--- config.mk ---
export PLATFORM = ihp-sg13g2
export DESIGN_NAME = bpred_update_scheduler
export DESIGN_NICKNAME = d
export VERILOG_FILES = /design/src/rtl/bpred_update_scheduler_pkg.sv /design/src/rtl/bpred_update_fifo.sv /design/src/rtl/bpred_update_scheduler.sv
export SDC_FILE = /design/constraint.sdc
export NUM_CORES = 1
export LEC_CHECK = 0
export ABC_AREA = 1
export ABC_CLOCK_PERIOD_IN_PS = 1650
export BUFFER_PORTS_ARGS = -buffer_cell sg13g2_buf_2
export CAP_MARGIN = 20
export CORE_ASPECT_RATIO = 0.8
export CORE_UTILIZATION = 52
export DETAILED_ROUTE_END_ITERATION = 10
export PLACE_DENSITY = 0.81
export SETUP_SLACK_MARGIN = 0.02
export SYNTH_ARGS = -nofsm -noshare
export SYNTH_HDL_FRONTEND = slang
export SYNTH_SLANG_ARGS = --single-unit
export TNS_END_PERCENT = 30
--- constraint.sdc ---
create_clock -name clk -period 1.65 [get_ports clk]
set_input_delay 0.2475 -clock clk [delete_from_list [all_inputs] [get_ports clk]]
set_output_delay 0.2475 -clock clk [all_outputs]
set_load 0.01 [all_outputs]
--- src/rtl/bpred_update_scheduler_pkg.sv ---
// Shared types for the local-history predictor update path: BrInfo record, scheduler state, table index width.
// Also holds the saturating 16-bit add used by the drop counter.
package bpred_update_scheduler_pkg;

    localparam int BPRED_INDEX_W = 15;

    typedef logic [31:0] Addr;

    typedef struct packed {
        logic valid;
        Addr  pc;
        logic taken;
        logic mispred;
    } BrInfo;

    typedef enum logic {CLEAR, RUN} sched_state_t;

    function automatic logic [15:0] sat_add16(input logic [15:0] a, input logic [15:0] b);
        logic [16:0] s;
        s = {1'b0, a} + {1'b0, b};
        return s[16] ? 16'hFFFF : s[15:0];
    endfunction

endpackage

--- src/rtl/bpred_update_fifo.sv ---
// Dual-push / single-pop BrInfo FIFO with flush; pushes land one cycle later, head is combinational.
// No internal backpressure: the caller never pushes more entries than DEPTH - count.
module bpred_update_fifo
    import bpred_update_scheduler_pkg::*;
#(
    parameter int DEPTH = 4
) (
    input  logic                     clk,
    input  logic                     reset,
    input  logic                     push_a,
    input  BrInfo                    a_dat,
    input  logic                     push_b,
    input  BrInfo                    b_dat,
    input  logic                     pop,
    input  logic                     flush,
    output BrInfo                    head,
    output logic [$clog2(DEPTH):0]   count
);
    localparam int PW = $clog2(DEPTH);
    localparam int CW = PW + 1;

    BrInfo          mem [DEPTH];
    logic [PW-1:0]  wr_ptr;
    logic [PW-1:0]  rd_ptr;
    logic [PW-1:0]  wr_ptr_b;
    logic [CW-1:0]  n_push;
    logic           do_pop;

    // A always takes the first free slot so a same-cycle pair stays in A, B order.
    assign wr_ptr_b = wr_ptr + PW'(push_a);
    assign n_push   = CW'(push_a) + CW'(push_b);
    assign do_pop   = pop && (count != '0);
    assign head     = mem[rd_ptr];

    always_ff @(posedge clk) begin
        if (!flush) begin
            if (push_a) mem[wr_ptr]   <= a_dat;
            if (push_b) mem[wr_ptr_b] <= b_dat;
        end
    end

    always_ff @(posedge clk or posedge reset) begin
        if (reset) begin
            wr_ptr <= '0;
            rd_ptr <= '0;
            count  <= '0;
        end else if (flush) begin
            wr_ptr <= '0;
            rd_ptr <= '0;
            count  <= '0;
        end else begin
            wr_ptr <= wr_ptr + PW'(n_push);
            rd_ptr <= rd_ptr + PW'(do_pop);
            count  <= count + n_push - CW'(do_pop);
        end
    end

endmodule

--- src/rtl/bpred_update_scheduler.sv ---
// Merges execute (A) and commit (B) BrInfo updates into one registered predictor port; FIFO entry to upd in one cycle.
// Ready is a function of state, occupancy and priority only; table sweeps block both sources.
module bpred_update_scheduler
    import bpred_update_scheduler_pkg::*;
#(
    parameter int DEPTH       = 4,
    parameter int WIDTH_INDEX = BPRED_INDEX_W
) (
    input  logic                   clk,
    input  logic                   reset,
    input  BrInfo                  brinfo_a,
    output logic                   a_ready,
    input  BrInfo                  brinfo_b,
    output logic                   b_ready,
    input  logic                   clear_req,
    output BrInfo                  upd,
    output logic                   clear_valid,
    output logic [WIDTH_INDEX-1:0] clear_index,
    output logic                   busy,
    output logic [15:0]            dropped
);
    localparam int CW = $clog2(DEPTH) + 1;

    sched_state_t           state;
    logic [WIDTH_INDEX-1:0] index;
    logic                   prio_b;
    logic [CW-1:0]          count;
    logic [CW-1:0]          free;
    logic                   run;
    logic                   push_a;
    logic                   push_b;
    logic                   pop;
    logic                   flush;
    BrInfo                  head;

    // With a single slot left only the source holding priority may take it.
    assign run     = (state == RUN);
    assign free    = CW'(DEPTH) - count;
    assign a_ready = run && ((free >= CW'(2)) || ((free == CW'(1)) && !prio_b));
    assign b_ready = run && ((free >= CW'(2)) || ((free == CW'(1)) && prio_b));
    assign push_a  = brinfo_a.valid && a_ready;
    assign push_b  = brinfo_b.valid && b_ready;
    assign pop     = run && !clear_req;
    assign flush   = run && clear_req;

    assign clear_valid = (state == CLEAR) && !reset;
    assign clear_index = index;
    assign busy        = (state == CLEAR);

    bpred_update_fifo #(.DEPTH(DEPTH)) u_fifo (
        .clk    (clk),
        .reset  (reset),
        .push_a (push_a),
        .a_dat  (brinfo_a),
        .push_b (push_b),
        .b_dat  (brinfo_b),
        .pop    (pop),
        .flush  (flush),
        .head   (head),
        .count  (count)
    );

    always_ff @(posedge clk or posedge reset) begin
        if (reset) begin
            state   <= CLEAR;
            index   <= '0;
            prio_b  <= 1'b0;
            dropped <= '0;
            upd     <= '0;
        end else begin
            case (state)
                CLEAR: begin
                    upd <= '0;
                    if (clear_req) begin
                        index <= '0;
                    end else if (index == '1) begin
                        state <= RUN;
                        index <= '0;
                    end else begin
                        index <= index + 1'b1;
                    end
                end
                RUN: begin
                    if ((push_a || push_b) && (free == CW'(1)))
                        prio_b <= !prio_b;
                    if (clear_req) begin
                        // Entries accepted this cycle are flushed with the rest and counted.
                        state   <= CLEAR;
                        index   <= '0;
                        upd     <= '0;
                        dropped <= sat_add16(dropped, 16'(count) + 16'(push_a) + 16'(push_b));
                    end else begin
                        upd <= (count != '0) ? head : '0;
                    end
                end
                default: state <= CLEAR;
            endcase
        end
    end

endmodule

== After elaboration in Yosys (flattened, before gate mapping) ==
Memory sizes are Yosys's and may differ from the RTL's.
Cells that the tools add are included.
Storage, ports and cells
  memories: 1
  bits of input ports: 73
  output and inout port bits: 70
  register bits: 75
  memory bits (writable): 140
  logic and storage cells: 69
Memories
  u_fifo.mem: words 4, bits a word 35, read ports 1, clocked after Yosys merged registers in 0, wr ports 2, RTL line bpred_update_fifo.sv:22  | BrInfo mem [DEPTH];
Cells by class
  reductions and logical operators: 20
  equality and inequality tests: 3
  bitwise gates (word level): 1
  $add $sub $neg: 11
  order comparisons: 1
  mux-type cells: 21
Operators by type and width (number)
  2-to-1 mux 35 bit: 2
  one-hot mux 35 bit (2 select lines): 1
  2-to-1 mux 15 bit: 3
  one-hot mux 15 bit (2 select lines): 1
  adder 16 x 5 -> 17 bit: 1
  2-to-1 mux 16 bit: 1
  adder 15 x 1 -> 15 bit (second input constant): 1
  equality test 15 bit (second input constant): 1
  logical AND 1 bit: 11
  2-to-1 mux 1 bit: 9
  adder 4 x 1 -> 5 bit: 1
  adder 2 x 1 -> 2 bit: 2
  adder 3 x 1 -> 4 bit: 1
  2-to-1 mux 2 bit: 2
  AND reduction 2 bit: 2
  adder 3 bit: 1
  equality test 3 x 1 -> 1 bit (second input constant): 1
  >= comparator 3 x 2 -> 1 bit (second input constant): 1
  zero test 1 bit: 3
  logical OR 1 bit: 3
  2-to-1 mux 3 bit: 1
  nonzero test 3 bit: 1
  subtractor 3 x 1 -> 3 bit: 1
  subtractor 3 bit (first input constant): 1
  other kinds (5): 5

== Logic depth before layout (Yosys ltp) ==
Gate-level depths: netlist (run 1).
  depth after elaboration: 10
  gate-level depth with buffers: 20
  gate-level depth less buffers: 19

== Cells and area by module ==
Synthesis (run 1) repeated with hierarchy kept, for this count alone.
Second synthesis, totals
  cell total of the unflattened synthesis: 1362
  area, all modules: 20231.8 µm²
Modules (own cells, without submodules)
  bpred_update_fifo: instances 1, area each 14676.3 µm², sequential area each 7201.4 µm², cells an instance 1016
  bpred_update_scheduler: instances 1, area each 5555.5 µm², sequential area each 3331.2 µm², cells an instance 346

== Worst setup path before layout (run 1) ==
OpenSTA, ideal clock, no wires.
  path type: register to register
  from: register u_fifo.count[1]
  to: register dropped[6]
  period minus slack after synthesis: 1.801 ns
  data arrival time: 1.673 ns
  buffers on the path: 2
  stages on the path, launching flop included: 21
  slack: -0.151 ns
  required time: 1.522 ns
  library setup time: 0.128 ns
  cell sequence: dfrbpq_1 buf_8 nor2_2 nand2_2 nand2_2 nor2_2 nand2_2 nand2_2 nand2_2 nand2_2 nand3_1 o21ai_1 nand2_1 nand2_2 nand2_2 nand2_2 nand3_1 nor2_2 nand3_1 buf_4 o21ai_1
On the way
  longest elaborated chain between the ends: 10
  elaborated cells on any way between the ends: 15
  classes of those cells: 4 x add/sub; 1 x order compare; 1 x eq/ne; 1 x mux; 8 x reduce/logical
RTL lines
  start: declaration: RTL line bpred_update_fifo.sv:17  | output logic [$clog2(DEPTH):0] count
  start signal: assignment: RTL line bpred_update_fifo.sv:54  | count <= count + n_push - CW'(do_pop);
  subtractor 3 bit *: RTL line bpred_update_scheduler.sv:38  | assign free = CW'(DEPTH) - count;
  branches (longest 2 deep; another with >= comparator 3 x 2 -> 1 bit)
  logical OR 1 bit *: RTL line bpred_update_scheduler.sv:39  | assign a_ready = run && ((free >= CW'(2)) || ((free == CW'(1)) && !prio_b));
  logical AND 1 bit *: RTL line bpred_update_scheduler.sv:39
  net a_ready: RTL line bpred_update_scheduler.sv:12  | output logic a_ready,
  logical AND 1 bit *: RTL line bpred_update_scheduler.sv:41  | assign push_a = brinfo_a.valid && a_ready;
  adder 3 x 1 -> 4 bit *: RTL line bpred_update_scheduler.sv:91  | dropped <= sat_add16(dropped, 16'(count) + 16'(push_a) + 16'(push_b));
  adder 4 x 1 -> 5 bit *: RTL line bpred_update_scheduler.sv:91
  adder 16 x 5 -> 17 bit *: RTL line bpred_update_scheduler_pkg.sv:20  | s = {1'b0, a} + {1'b0, b};
  2-to-1 mux 16 bit *: RTL line bpred_update_scheduler_pkg.sv:21  | return s[16] ? 16'hFFFF : s[15:0];
  end signal: assignment: RTL line bpred_update_scheduler.sv:91
  end: declaration: RTL line bpred_update_scheduler.sv:20  | output logic [15:0] dropped
Mark *: on every way through the listed nets, which the timed path passes.
A chain may end at the register's enable or synchronous reset.

== Final worst setup path (run 1) ==
  from: register u_fifo.count[0]
  to: register dropped[4]
On the way
  longest elaborated chain between the ends: 10
  elaborated cells on any way between the ends: 15
  classes of those cells: 4 x add/sub; 1 x order compare; 1 x eq/ne; 1 x mux; 8 x reduce/logical
RTL lines (RTL line)
  branches (longest 7 deep; another with adder 3 x 1 -> 4 bit)
  adder 4 x 1 -> 5 bit *: bpred_update_scheduler.sv:91
  adder 16 x 5 -> 17 bit *: bpred_update_scheduler_pkg.sv:20
  2-to-1 mux 16 bit *: bpred_update_scheduler_pkg.sv:21
Every way passes the cells marked *.

==> results of run 1 <==
registers in the layout, summed over array words and instances (netlist names):
register / cells
clear_index: 15
dropped: 16
prio_b: 1
run: 1
u_fifo.count: 3
u_fifo.mem: 140
u_fifo.rd_ptr: 2
u_fifo.wr_ptr: 2
upd: 35
metal layers:
metal,global-route usage (%),vias up,wire length [um]
Metal3,17.8,382,19500
Metal2,25.4,4418,20900
Metal1,-,4813,-
Metal5,0,-,23
Metal4,0.362,4,2190
critical path, stage by stage (launching register included):
cell and delay [ns]:
dfrbpq_2 0.19, nor2_2 0.04, nand2_2 0.03, nand2_2 0.06, nor2_2 0.09, nand3_1 0.17
nand3_1 0.11, nand3_1 0.12, o21ai_1 0.15, nand2_1 0.09, nand2_2 0.05, nand2_2 0.06
nand2_2 0.05, nand3_1 0.11, nor2_2 0.09, nand3_1 0.11, buf_4 0.13, o21ai_1 0.05
logic make-up (layout without fill, tap and decap cells):
logic type,Yosys count,in the layout,share of synthesized area (%)
XOR/XNOR,11,11,0.873
flip-flops,215,215,57.6
other,1,140,0.0397
buffers and inverters,257,562,8.72
AO/OA/AOI/OAI,488,488,25.6
AND/OR/NAND/NOR,158,158,7.17
power by group through the flow:
| stage | logic [W] | clock network [W] | registers [W] |
|---|---|---|---|
| 6_report | 0.00112 | 0.00415 | 0.00723 |
| 5_1_grt | 0.00124 | 0.00434 | 0.00725 |
| 4_1_cts | 0.00106 | 0.00416 | 0.00722 |
| 3_5_place_dp | 0.00102 | 0 | 0.00727 |
| 3_3_place_gp | 0.000983 | 0 | 0.00726 |
| 2_1_floorplan | 0.000690 | 0 | 0.00723 |
worst paths after layout:
| kind | startpoint | end | depth (start not counted) | slack (ns) |
|---|---|---|---|---|
| min in group asynchronous | reset | upd[11]$_DFF_PP0_ | 3 | 0.35 |
| setup reg to reg | u_fifo.count[0]$_DFF_PP0_ | dropped[4]$_DFFE_PP0P_ | 17 | -0.20 |
| max in group asynchronous | reset | upd[20]$_DFF_PP0_ | 4 | 0.89 |
| hold / removal | brinfo_b[1] | u_fifo.mem[1][1]$_DFFE_PP_ | 3 | 0.18 |
| hold reg to reg | u_fifo.mem[3][34]$_DFFE_PP_ | u_fifo.mem[3][34]$_DFFE_PP_ | 1 | 0.29 |
| setup / recovery | u_fifo.count[0]$_DFF_PP0_ | dropped[4]$_DFFE_PP0P_ | 17 | -0.20 |
synthesized netlist by cell type, types with 2 or more instances:
cell      number  area (um^2)
a21o_1         2         25.4
a21oi_1      128         1160
a22oi_1      141         1530
and2_1         3         27.2
buf_1         72          523
buf_4          3         43.5
buf_8          2         47.2
dfrbpq_1     215        10500
inv_1        179          974
nand2_1       37          269
nand2_2        9         98.0
nand2b_1       5         45.4
nand3_1       19          172
nor2_1        52          377
nor2_2         3         32.7
nor2b_1        4         36.3
nor3_1        18          163
o21ai_1      217         1970
or2_1          3         27.2
xnor2_1        9          131
xor2_1         2         29.0
metrics by stage:
step	TNS, ns	hold WS [ns]
5_1_grt	-21.71	0.165
3_5_place_dp	-3.35	0.283
6_report	-5.54	0.175
3_3_place_gp	-0.320	0.271
4_1_cts	-0.409	0.157
2_1_floorplan	-1.57	0.260
layout make-up:
class,count,area (um^2),share of cell area (%)
Clock inverter,1,5.44,0.0232
Timing Repair Buffer,348,3270,13.9
Sequential cell,215,10500,44.9
Inverter,180,1000,4.26
Clock buffer,33,1390,5.91
Multi-Input combinational cell,657,6270,26.7
Tie cell,140,1020,4.33
what timing repair did:
action,4_1_cts,5_1_grt
setup buffers,28,17
cloned,0,0
endpoints found under the setup margin,120,159
resized for setup,18,62
pin swaps,6,19
==> impl_metrics.py, run 1 <==
metrics = {
    "final_layout": {
        "final_util_pct": 67.5,
        "fin_nets": 1647,
        "drive_gt1_share_pct": 18.2,
        "final_common_cell": "o21ai_1",
        "final_cells": 1574,
        "diodes": 0,
        "syn_to_final_growth_pct": 28.4,
        "final_cell_mix": "217 x o21ai_1, 213 x dfrbpq_1, 172 x inv_1",
        "fillers": 1616,
        "design_area_um2": 23500,
    },
    "place": {
        "post-place-ws_ns": -0.121,
        "gp_congestion": 0.524,
        "place_area_um2": 21400,
        "placed_cells": 1496,
        "dpl.hpwl_um": 31900,
        "portBuffers": 142,
    },
    "pwr": {
        "switching_share_pct": 18.5,
        "power.leakage_nw": 879,
        "seqPwrFrac_pct": 57.8,
        "power_density_nw_per_um2": 532,
        "power_w": 0.0125,
        "p_int_w": 0.0102,
        "combPwrFrac_pct": 9.0,
        "clock_power_share_pct": 33.2,
        "p_sw_w": 0.00232,
        "vdd_drop_max_uv": 9760,
    },
    "timing": {
        "fin_skew_ns": 0.00927,
        "fin_crit_sh_pct": 112,
        "rsz0062_at_grt": "yes",
        "finalSetupViolations": 99,
        "slew_violations": 0,
        "fin_crit_ns": 1.85,
        "worstMarginPinSlew_ns": 0.285,
        "slew_headroom_pct": 88.6,
        "setup_ws_ns": -0.201,
        "drv_fanout": 0,
        "hold_viol_final": 0,
        "fmax_ghz": 0.540,
    },
    "floorplanning": {
        "start_util_pct": 52.6,
        "coreArea_um2": 34800,
        "io_pins": 143,
        "die_h_um": 203,
        "die-area_um2": 49600,
        "rows": 44,
        "die_w_um": 245,
        "tap_cells": 0,
    },
    "outcome": {
        "status": "finished, violations left",
        "violations": "negative setup slack",
    },
    "grt": {
        "antenna_found_initial": 0,
        "grt_start_max_net_pins": 9,
        "grt_overflow_total": 0,
        "grt_pass1_vias": 9458,
        "grt_pass1_wl_um": 63800,
        "grt_use_total_pct": 10.7,
    },
    "synth": {
        "synth_cell_types": 28,
        "synth.avg_cell_area_um2": 16.2,
        "synth-main-ff-cell": "dfrbpq_1",
        "synth_cells": 1130,
        "synth-seq-area-share_pct": 57.6,
        "ys_seq_elements": 215,
        "netlist_area_um2": 18300,
        "yosysWarnings": 1,
    },
    "flow_run": {
        "max_cap_viol_count": 0,
    },
    "cts": {
        "clockBufferDepth": 3,
        "cts_tree": "built",
        "clockRootBuffer": "buf_8",
        "cts_max_level": 2,
        "worst_skew_pair.late_latency_ns": 0.30,
        "clkTransAtPathRegs_ns": 0.03,
        "ctsHoldBuffers": 0,
        "cts_num_sinks": 215,
        "numCtsBuffers": 32,
    },
    "routing": {
        "wl_per_cell_um": 27.0,
        "drt-total-wl_um": 42600,
        "drc": 0,
        "ant_nets": 0,
        "dr.first_iter.drc_count": 601,
        "via_per_inst": 6.11,
        "vias": 9617,
        "drt_pass1_iterations": 5,
    },
    "min_path": {
        "hold_path_class": "input pin to flop",
    },
    "setup_path": {
        "crit_type": "flop to flop",
        "cp-end-kind": "flop",
        "critPathMaxFanout": 8,
        "worstPathRequired_ns": 1.81,
        "critPathArrivalTime_ns": 2.01,
        "critPathLaunchType": "flop",
    },
}
Power figures use the tool's default switching activity.
==> run 2, diff against run 1 <==
Settings changed: CORE_ASPECT_RATIO 0.8 to not set.
==> impl_metrics.py, run 2 (synthesized netlist as in run 1, its figures left out) <==
metrics = {
    "outcome": {
        "status": "finished, violations left",
        "violations": "negative setup slack",
    },
    "cts": {
        "numCtsBuffers": 32,
        "cts_max_level": 2,
        "clkTransAtPathRegs_ns": 0.03,
        "clockBufferDepth": 3,
        "ctsHoldBuffers": 0,
        "cts_tree": "built",
        "worst_skew_pair.late_latency_ns": 0.30,
        "cts_num_sinks": 215,
        "clockRootBuffer": "buf_8",
    },
    "min_path": {
        "hold_path_class": "input pin to flop",
        "min_path_cells": 2,
    },
    "place": {
        "post-place-ws_ns": -0.128,
        "portBuffers": 142,
        "dpl.hpwl_um": 31400,
        "place_area_um2": 21700,
        "gp_congestion": 0.509,
    },
    "final_layout": {
        "largest_register_ffs": 140,
        "design_area_um2": 23700,
        "final_cell_mix": "217 x o21ai_1, 211 x dfrbpq_1, 174 x inv_1",
        "regMostFlops": "u_fifo.mem",
        "drive_gt1_share_pct": 19.1,
        "final_util_pct": 68.4,
        "syn_to_final_growth_pct": 29.5,
        "diodes": 0,
        "top_regs": "u_fifo.mem (140), upd (35), dropped (16)",
        "fin_nets": 1639,
        "fillers": 1639,
        "final_common_cell": "o21ai_1",
    },
    "timing": {
        "slew_violations": 0,
        "fmax_ghz": 0.544,
        "finalSetupViolations": 131,
        "hold_viol_final": 0,
        "rsz0062_at_grt": "yes",
        "worstMarginPinSlew_ns": 0.300,
        "drv_fanout": 0,
        "fin_crit_ns": 1.84,
        "slew_headroom_pct": 88.0,
        "fin_crit_sh_pct": 111,
        "fin_skew_ns": 0.00772,
        "setup_ws_ns": -0.189,
    },
    "setup_path": {
        "crit_path_max_incr_delay_ns": 0.20,
        "worstPathCellList": "nand2_2 -> nor3_2 -> nor2_2 -> nand3_1 -> buf_2 -> nand2_2 -> nand2_2 -> nand3_1 -> o21ai_1 -> nand2_1 -> nand2_2 -> nand2_2 -> nand2_2 -> nand3_1 -> nor2_2 -> nand3_1 -> buf_4 -> o21ai_1",
        "worstPathRequired_ns": 1.81,
        "critPathArrivalTime_ns": 2.00,
        "cp.depth": 18,
        "crit_buf_inv": 2,
        "worst_r2r_path_depth": 18,
        "critPathMaxFanout": 8,
        "crit_type": "flop to flop",
        "cp-end-kind": "flop",
        "critPathLaunchType": "flop",
        "critPathSlowestCell": "dfrbpq_2",
        "crit_top_cell": "nand2_2",
        "cpLargestDelayFamily": "simple AND/OR/NAND/NOR gates",
    },
    "routing": {
        "dr.first_iter.drc_count": 612,
        "wl_per_cell_um": 26.7,
        "drt-total-wl_um": 41900,
        "vias": 9502,
        "via_per_inst": 6.07,
        "ant_nets": 0,
        "drc": 0,
        "drt_pass1_iterations": 5,
    },
    "grt": {
        "grt_use_total_pct": 10.7,
        "grt_start_max_net_pins": 9,
        "grt_pass1_vias": 9312,
        "grt_overflow_total": 0,
        "grt_pass1_wl_um": 62800,
        "antenna_found_initial": 0,
    },
    "floorplanning": {
        "die-area_um2": 49500,
        "rows": 49,
        "die_h_um": 223,
        "start_util_pct": 52.8,
        "die_w_um": 223,
        "tap_cells": 0,
        "io_pins": 143,
        "coreArea_um2": 34700,
    },
    "pwr": {
        "switching_share_pct": 18.6,
        "clock_power_share_pct": 33.3,
        "seqPwrFrac_pct": 57.7,
        "power.leakage_nw": 858,
        "p_int_w": 0.0102,
        "combPwrFrac_pct": 9.0,
        "vdd_drop_max_uv": 15900,
        "p_sw_w": 0.00233,
        "power_density_nw_per_um2": 528,
    },
    "flow_run": {
        "max_cap_viol_count": 0,
    },
}
run 2: cell count changes in the layout (fill, tap and decap cells not counted), sizes merged:
| cell | before | now |
|---|---|---|
| buf | 381 | 373 |
run 2: what timing repair did:
item	in CTS	in global routing
gates resized for setup	32	57
gates cloned	0	0
setup endpoints to repair	142	148
setup buffers	13	17
pin swaps	9	16
run 2: area by class of cell:
| type | count | area (um^2) | area share (%) |
|---|---|---|---|
| flip-flops and latches | 215 | 10500 | 44.5 |
| multi-input cells | 657 | 6250 | 26.4 |
| repair buffers | 340 | 3510 | 14.8 |
| clock buffers | 33 | 1390 | 5.86 |
| tie cells | 140 | 1020 | 4.29 |
| inverters | 180 | 996 | 4.20 |
| clock inverters | 1 | 5.44 | 0.0230 |
run 2: final timing paths:
check	startpoint	to	slack (ns)
max	u_fifo.count[0]$_DFF_PP0_	dropped[6]$_DFFE_PP0P_	-0.19
min	clear_req	run$_DFF_PP0_	0.15
max reg2reg	u_fifo.count[0]$_DFF_PP0_	dropped[6]$_DFFE_PP0P_	-0.19
min reg2reg	u_fifo.mem[0][34]$_DFFE_PP_	u_fifo.mem[0][34]$_DFFE_PP_	0.29
max in group asynchronous	reset	upd[20]$_DFF_PP0_	0.96
min in group asynchronous	reset	dropped[9]$_DFFE_PP0P_	0.24
run 2: metrics by stage:
step	cells	setup TNS (ns)	power, W	hold slack, ns
6_report	1566	-4.78	0.0125	0.147
5_1_grt	1566	-20.88	0.0129	0.129
4_1_cts	1551	-0.761	0.0125	0.140
3_5_place_dp	1504	-8.22	0.00832	0.286
3_3_place_gp	1504	-0.324	0.00827	0.276
2_1_floorplan	1269	-1.57	0.00792	0.260
run 2: power groups by stage:
stage	Combinational [W]	Clock [W]	Sequential (W)
global placement	0.00102	0	0.00725
CTS	0.00108	0.00419	0.00722
finish	0.00112	0.00418	0.00722
detailed placement	0.00105	0	0.00727
global route	0.00124	0.00438	0.00725
floorplan	0.000690	0	0.00723
run 2: routing by layer:
layer	global-route usage, %	routed length, um	up-vias
Metal1	-	-	4810
Metal5	0	37	-
Metal2	26.9	21400	4296
Metal4	0.293	2350	8
Metal3	16.7	18100	388
run 2: worst reg2reg max path, stage by stage, from the launching register on:
cell and delay [ns]:
dfrbpq_2 0.20, nand2_2 0.06, nor3_2 0.09, nor2_2 0.07, nand3_1 0.07, buf_2 0.09, nand2_2 0.06, nand2_2 0.04
nand3_1 0.11, o21ai_1 0.15, nand2_1 0.12, nand2_2 0.06, nand2_2 0.06, nand2_2 0.04, nand3_1 0.10, nor2_2 0.08
nand3_1 0.13, buf_4 0.14, o21ai_1 0.05
==> run 3, diff against run 2 <==
Settings changed: BUFFER_PORTS_ARGS -buffer_cell sg13g2_buf_2 to not set, CORE_UTILIZATION 52 to 55, DONT_BUFFER_PORTS set to 1, PLACE_DENSITY 0.81 to 0.8.
==> impl_metrics.py, run 3 (synthesized netlist as in run 1, its figures left out) <==
metrics = {
    "outcome": {
        "status": "finished, violations left",
        "violations": "negative setup slack",
    },
    "setup_path": {
        "critPathLaunchType": "flop",
        "worstPathCellList": "nor2_2 -> nand2_2 -> nand2_2 -> nor2_2 -> nand2_2 -> buf_1 -> buf_1 -> nor2_2 -> nor2_1 -> nand3b_1 -> nor2_2 -> buf_2 -> buf_2 -> a22oi_1 -> o21ai_1",
        "cp-end-kind": "flop",
        "crit_path_max_incr_delay_ns": 0.20,
        "critPathArrivalTime_ns": 1.91,
        "crit_buf_inv": 4,
        "worstPathRequired_ns": 1.82,
        "cpLargestDelayFamily": "simple AND/OR/NAND/NOR gates",
        "critPathSlowestCell": "dfrbpq_2",
        "crit_top_cell": "nor2_2",
        "critPathMaxFanout": 8,
        "crit_type": "flop to flop",
    },
    "cts": {
        "clockRootBuffer": "buf_8",
        "clkTransAtPathRegs_ns": 0.03,
        "cts_max_level": 2,
        "cts_num_sinks": 215,
        "cts_tree": "built",
        "numCtsBuffers": 32,
        "worst_skew_pair.late_latency_ns": 0.30,
        "clockBufferDepth": 3,
    },
    "grt": {
        "grt_start_max_net_pins": 20,
        "grt_pass1_vias": 8817,
        "grt_overflow_total": 0,
        "grt_pass1_wl_um": 61200,
        "antenna_found_initial": 0,
        "grt_use_total_pct": 11.0,
    },
    "timing": {
        "fmax_ghz": 0.574,
        "slew_violations": 0,
        "hold_viol_final": 0,
        "fin_crit_ns": 1.74,
        "fin_skew_ns": 0.0123,
        "tns_ns": -2.67,
        "whs_ns": 0.0183,
        "rsz0062_at_grt": "yes",
        "finalSetupViolations": 99,
        "drv_fanout": 0,
        "setup_ws_ns": -0.0924,
        "worstMarginPinSlew_ns": 0.253,
        "slew_headroom_pct": 89.9,
        "fin_crit_sh_pct": 106,
    },
    "routing": {
        "dr.first_iter.drc_count": 637,
        "wl_per_cell_um": 28.3,
        "vias": 8962,
        "drc": 0,
        "drt_pass1_iterations": 5,
        "metal4_length_um": 2100,
        "route.metal3.wl_um": 17800,
        "wl_metal2_um": 20100,
        "via_per_inst": 6.30,
        "ant_nets": 0,
        "drt-total-wl_um": 40200,
    },
    "place": {
        "place_area_um2": 20400,
        "dpl.hpwl_um": 30700,
        "gp_congestion": 0.518,
        "placed_cells": 1356,
        "portBuffers": 0,
    },
    "floorplanning": {
        "coreArea_um2": 32300,
        "rows": 47,
        "io_pins": 143,
        "start_util_pct": 56.6,
        "die_h_um": 217,
        "tap_cells": 0,
        "die-area_um2": 47300,
        "die_w_um": 217,
    },
    "pwr": {
        "power_density_nw_per_um2": 552,
        "power.leakage_nw": 781,
        "vdd_drop_max_uv": 13800,
    },
    "final_layout": {
        "final_cells": 1422,
        "largest_register_ffs": 140,
        "syn_to_final_growth_pct": 21.8,
        "final_common_cell": "o21ai_1",
        "fin_nets": 1495,
        "top_regs": "u_fifo.mem (140), upd (35), dropped (16)",
        "drive_gt1_share_pct": 10.5,
        "final_util_pct": 68.9,
        "design_area_um2": 22300,
        "regMostFlops": "u_fifo.mem",
        "final_cell_mix": "217 x o21ai_1, 212 x dfrbpq_1, 172 x inv_1",
        "diodes": 0,
    },
    "min_path": {
        "hold_path_class": "input pin to flop",
    },
    "flow_run": {
        "max_cap_viol_count": 0,
    },
}
-- run 3: area by class of cell --
type	instances	area [um^2]
Multi-Input combinational cell	657	6260
Tie cell	140	1020
Inverter	180	996
Clock buffer	33	1390
Sequential cell	215	10500
Fill cell	1503	10000
Timing Repair Buffer	196	2080
Clock inverter	1	5.44
-- run 3: path summary, 6_finish.rpt --
| path | slack (ns) | start | to | depth (start not counted) |
|---|---|---|---|---|
| max | -0.09 | u_fifo.count[0]$_DFF_PP0_ | u_fifo.mem[2][13]$_DFFE_PP_ | 15 |
| min in group asynchronous | 0.15 | reset | upd[7]$_DFF_PP0_ | 1 |
| min reg2reg | 0.29 | u_fifo.mem[3][34]$_DFFE_PP_ | u_fifo.mem[3][34]$_DFFE_PP_ | 1 |
| max reg2reg | -0.09 | u_fifo.count[0]$_DFF_PP0_ | u_fifo.mem[2][13]$_DFFE_PP_ | 15 |
| min | 0.02 | clear_req | clear_index[7]$_DFFE_PP0P_ | 1 |
| max in group asynchronous | 0.98 | reset | upd[20]$_DFF_PP0_ | 3 |
-- run 3: report_power, final --
part / switching [W] / internal, W / total, W
clock network: 0.00144 / 0.00267 / 0.00411
registers: 0.000152 / 0.00710 / 0.00725
logic: 0.000586 / 0.000349 / 0.000935
total: 0.00218 / 0.0101 / 0.0123
-- run 3: what timing repair did --
action | CTS | global route
setup endpoints to repair | 151 | 196
hold buffers | 0 | 2
pin swaps | 5 | 14
resized for setup | 33 | 32
hold endpoints to repair | 0 | 7
setup buffers | 14 | 19
-- run 3: stage by stage --
step	setup slack [ns]	power, W
2_1_floorplan	-0.151	0.00792
3_3_place_gp	-0.0571	0.00810
3_5_place_dp	-0.168	0.00814
4_1_cts	-0.0810	0.0123
5_1_grt	-0.285	0.0126
6_report	-0.0924	0.0123
-- run 3: per-layer routing --
metal	track usage, %	part of all wire (%)
Metal3	17.4	44
Metal2	27.0	50
Metal4	0.614	5.2
Metal5	0.0511	0.52
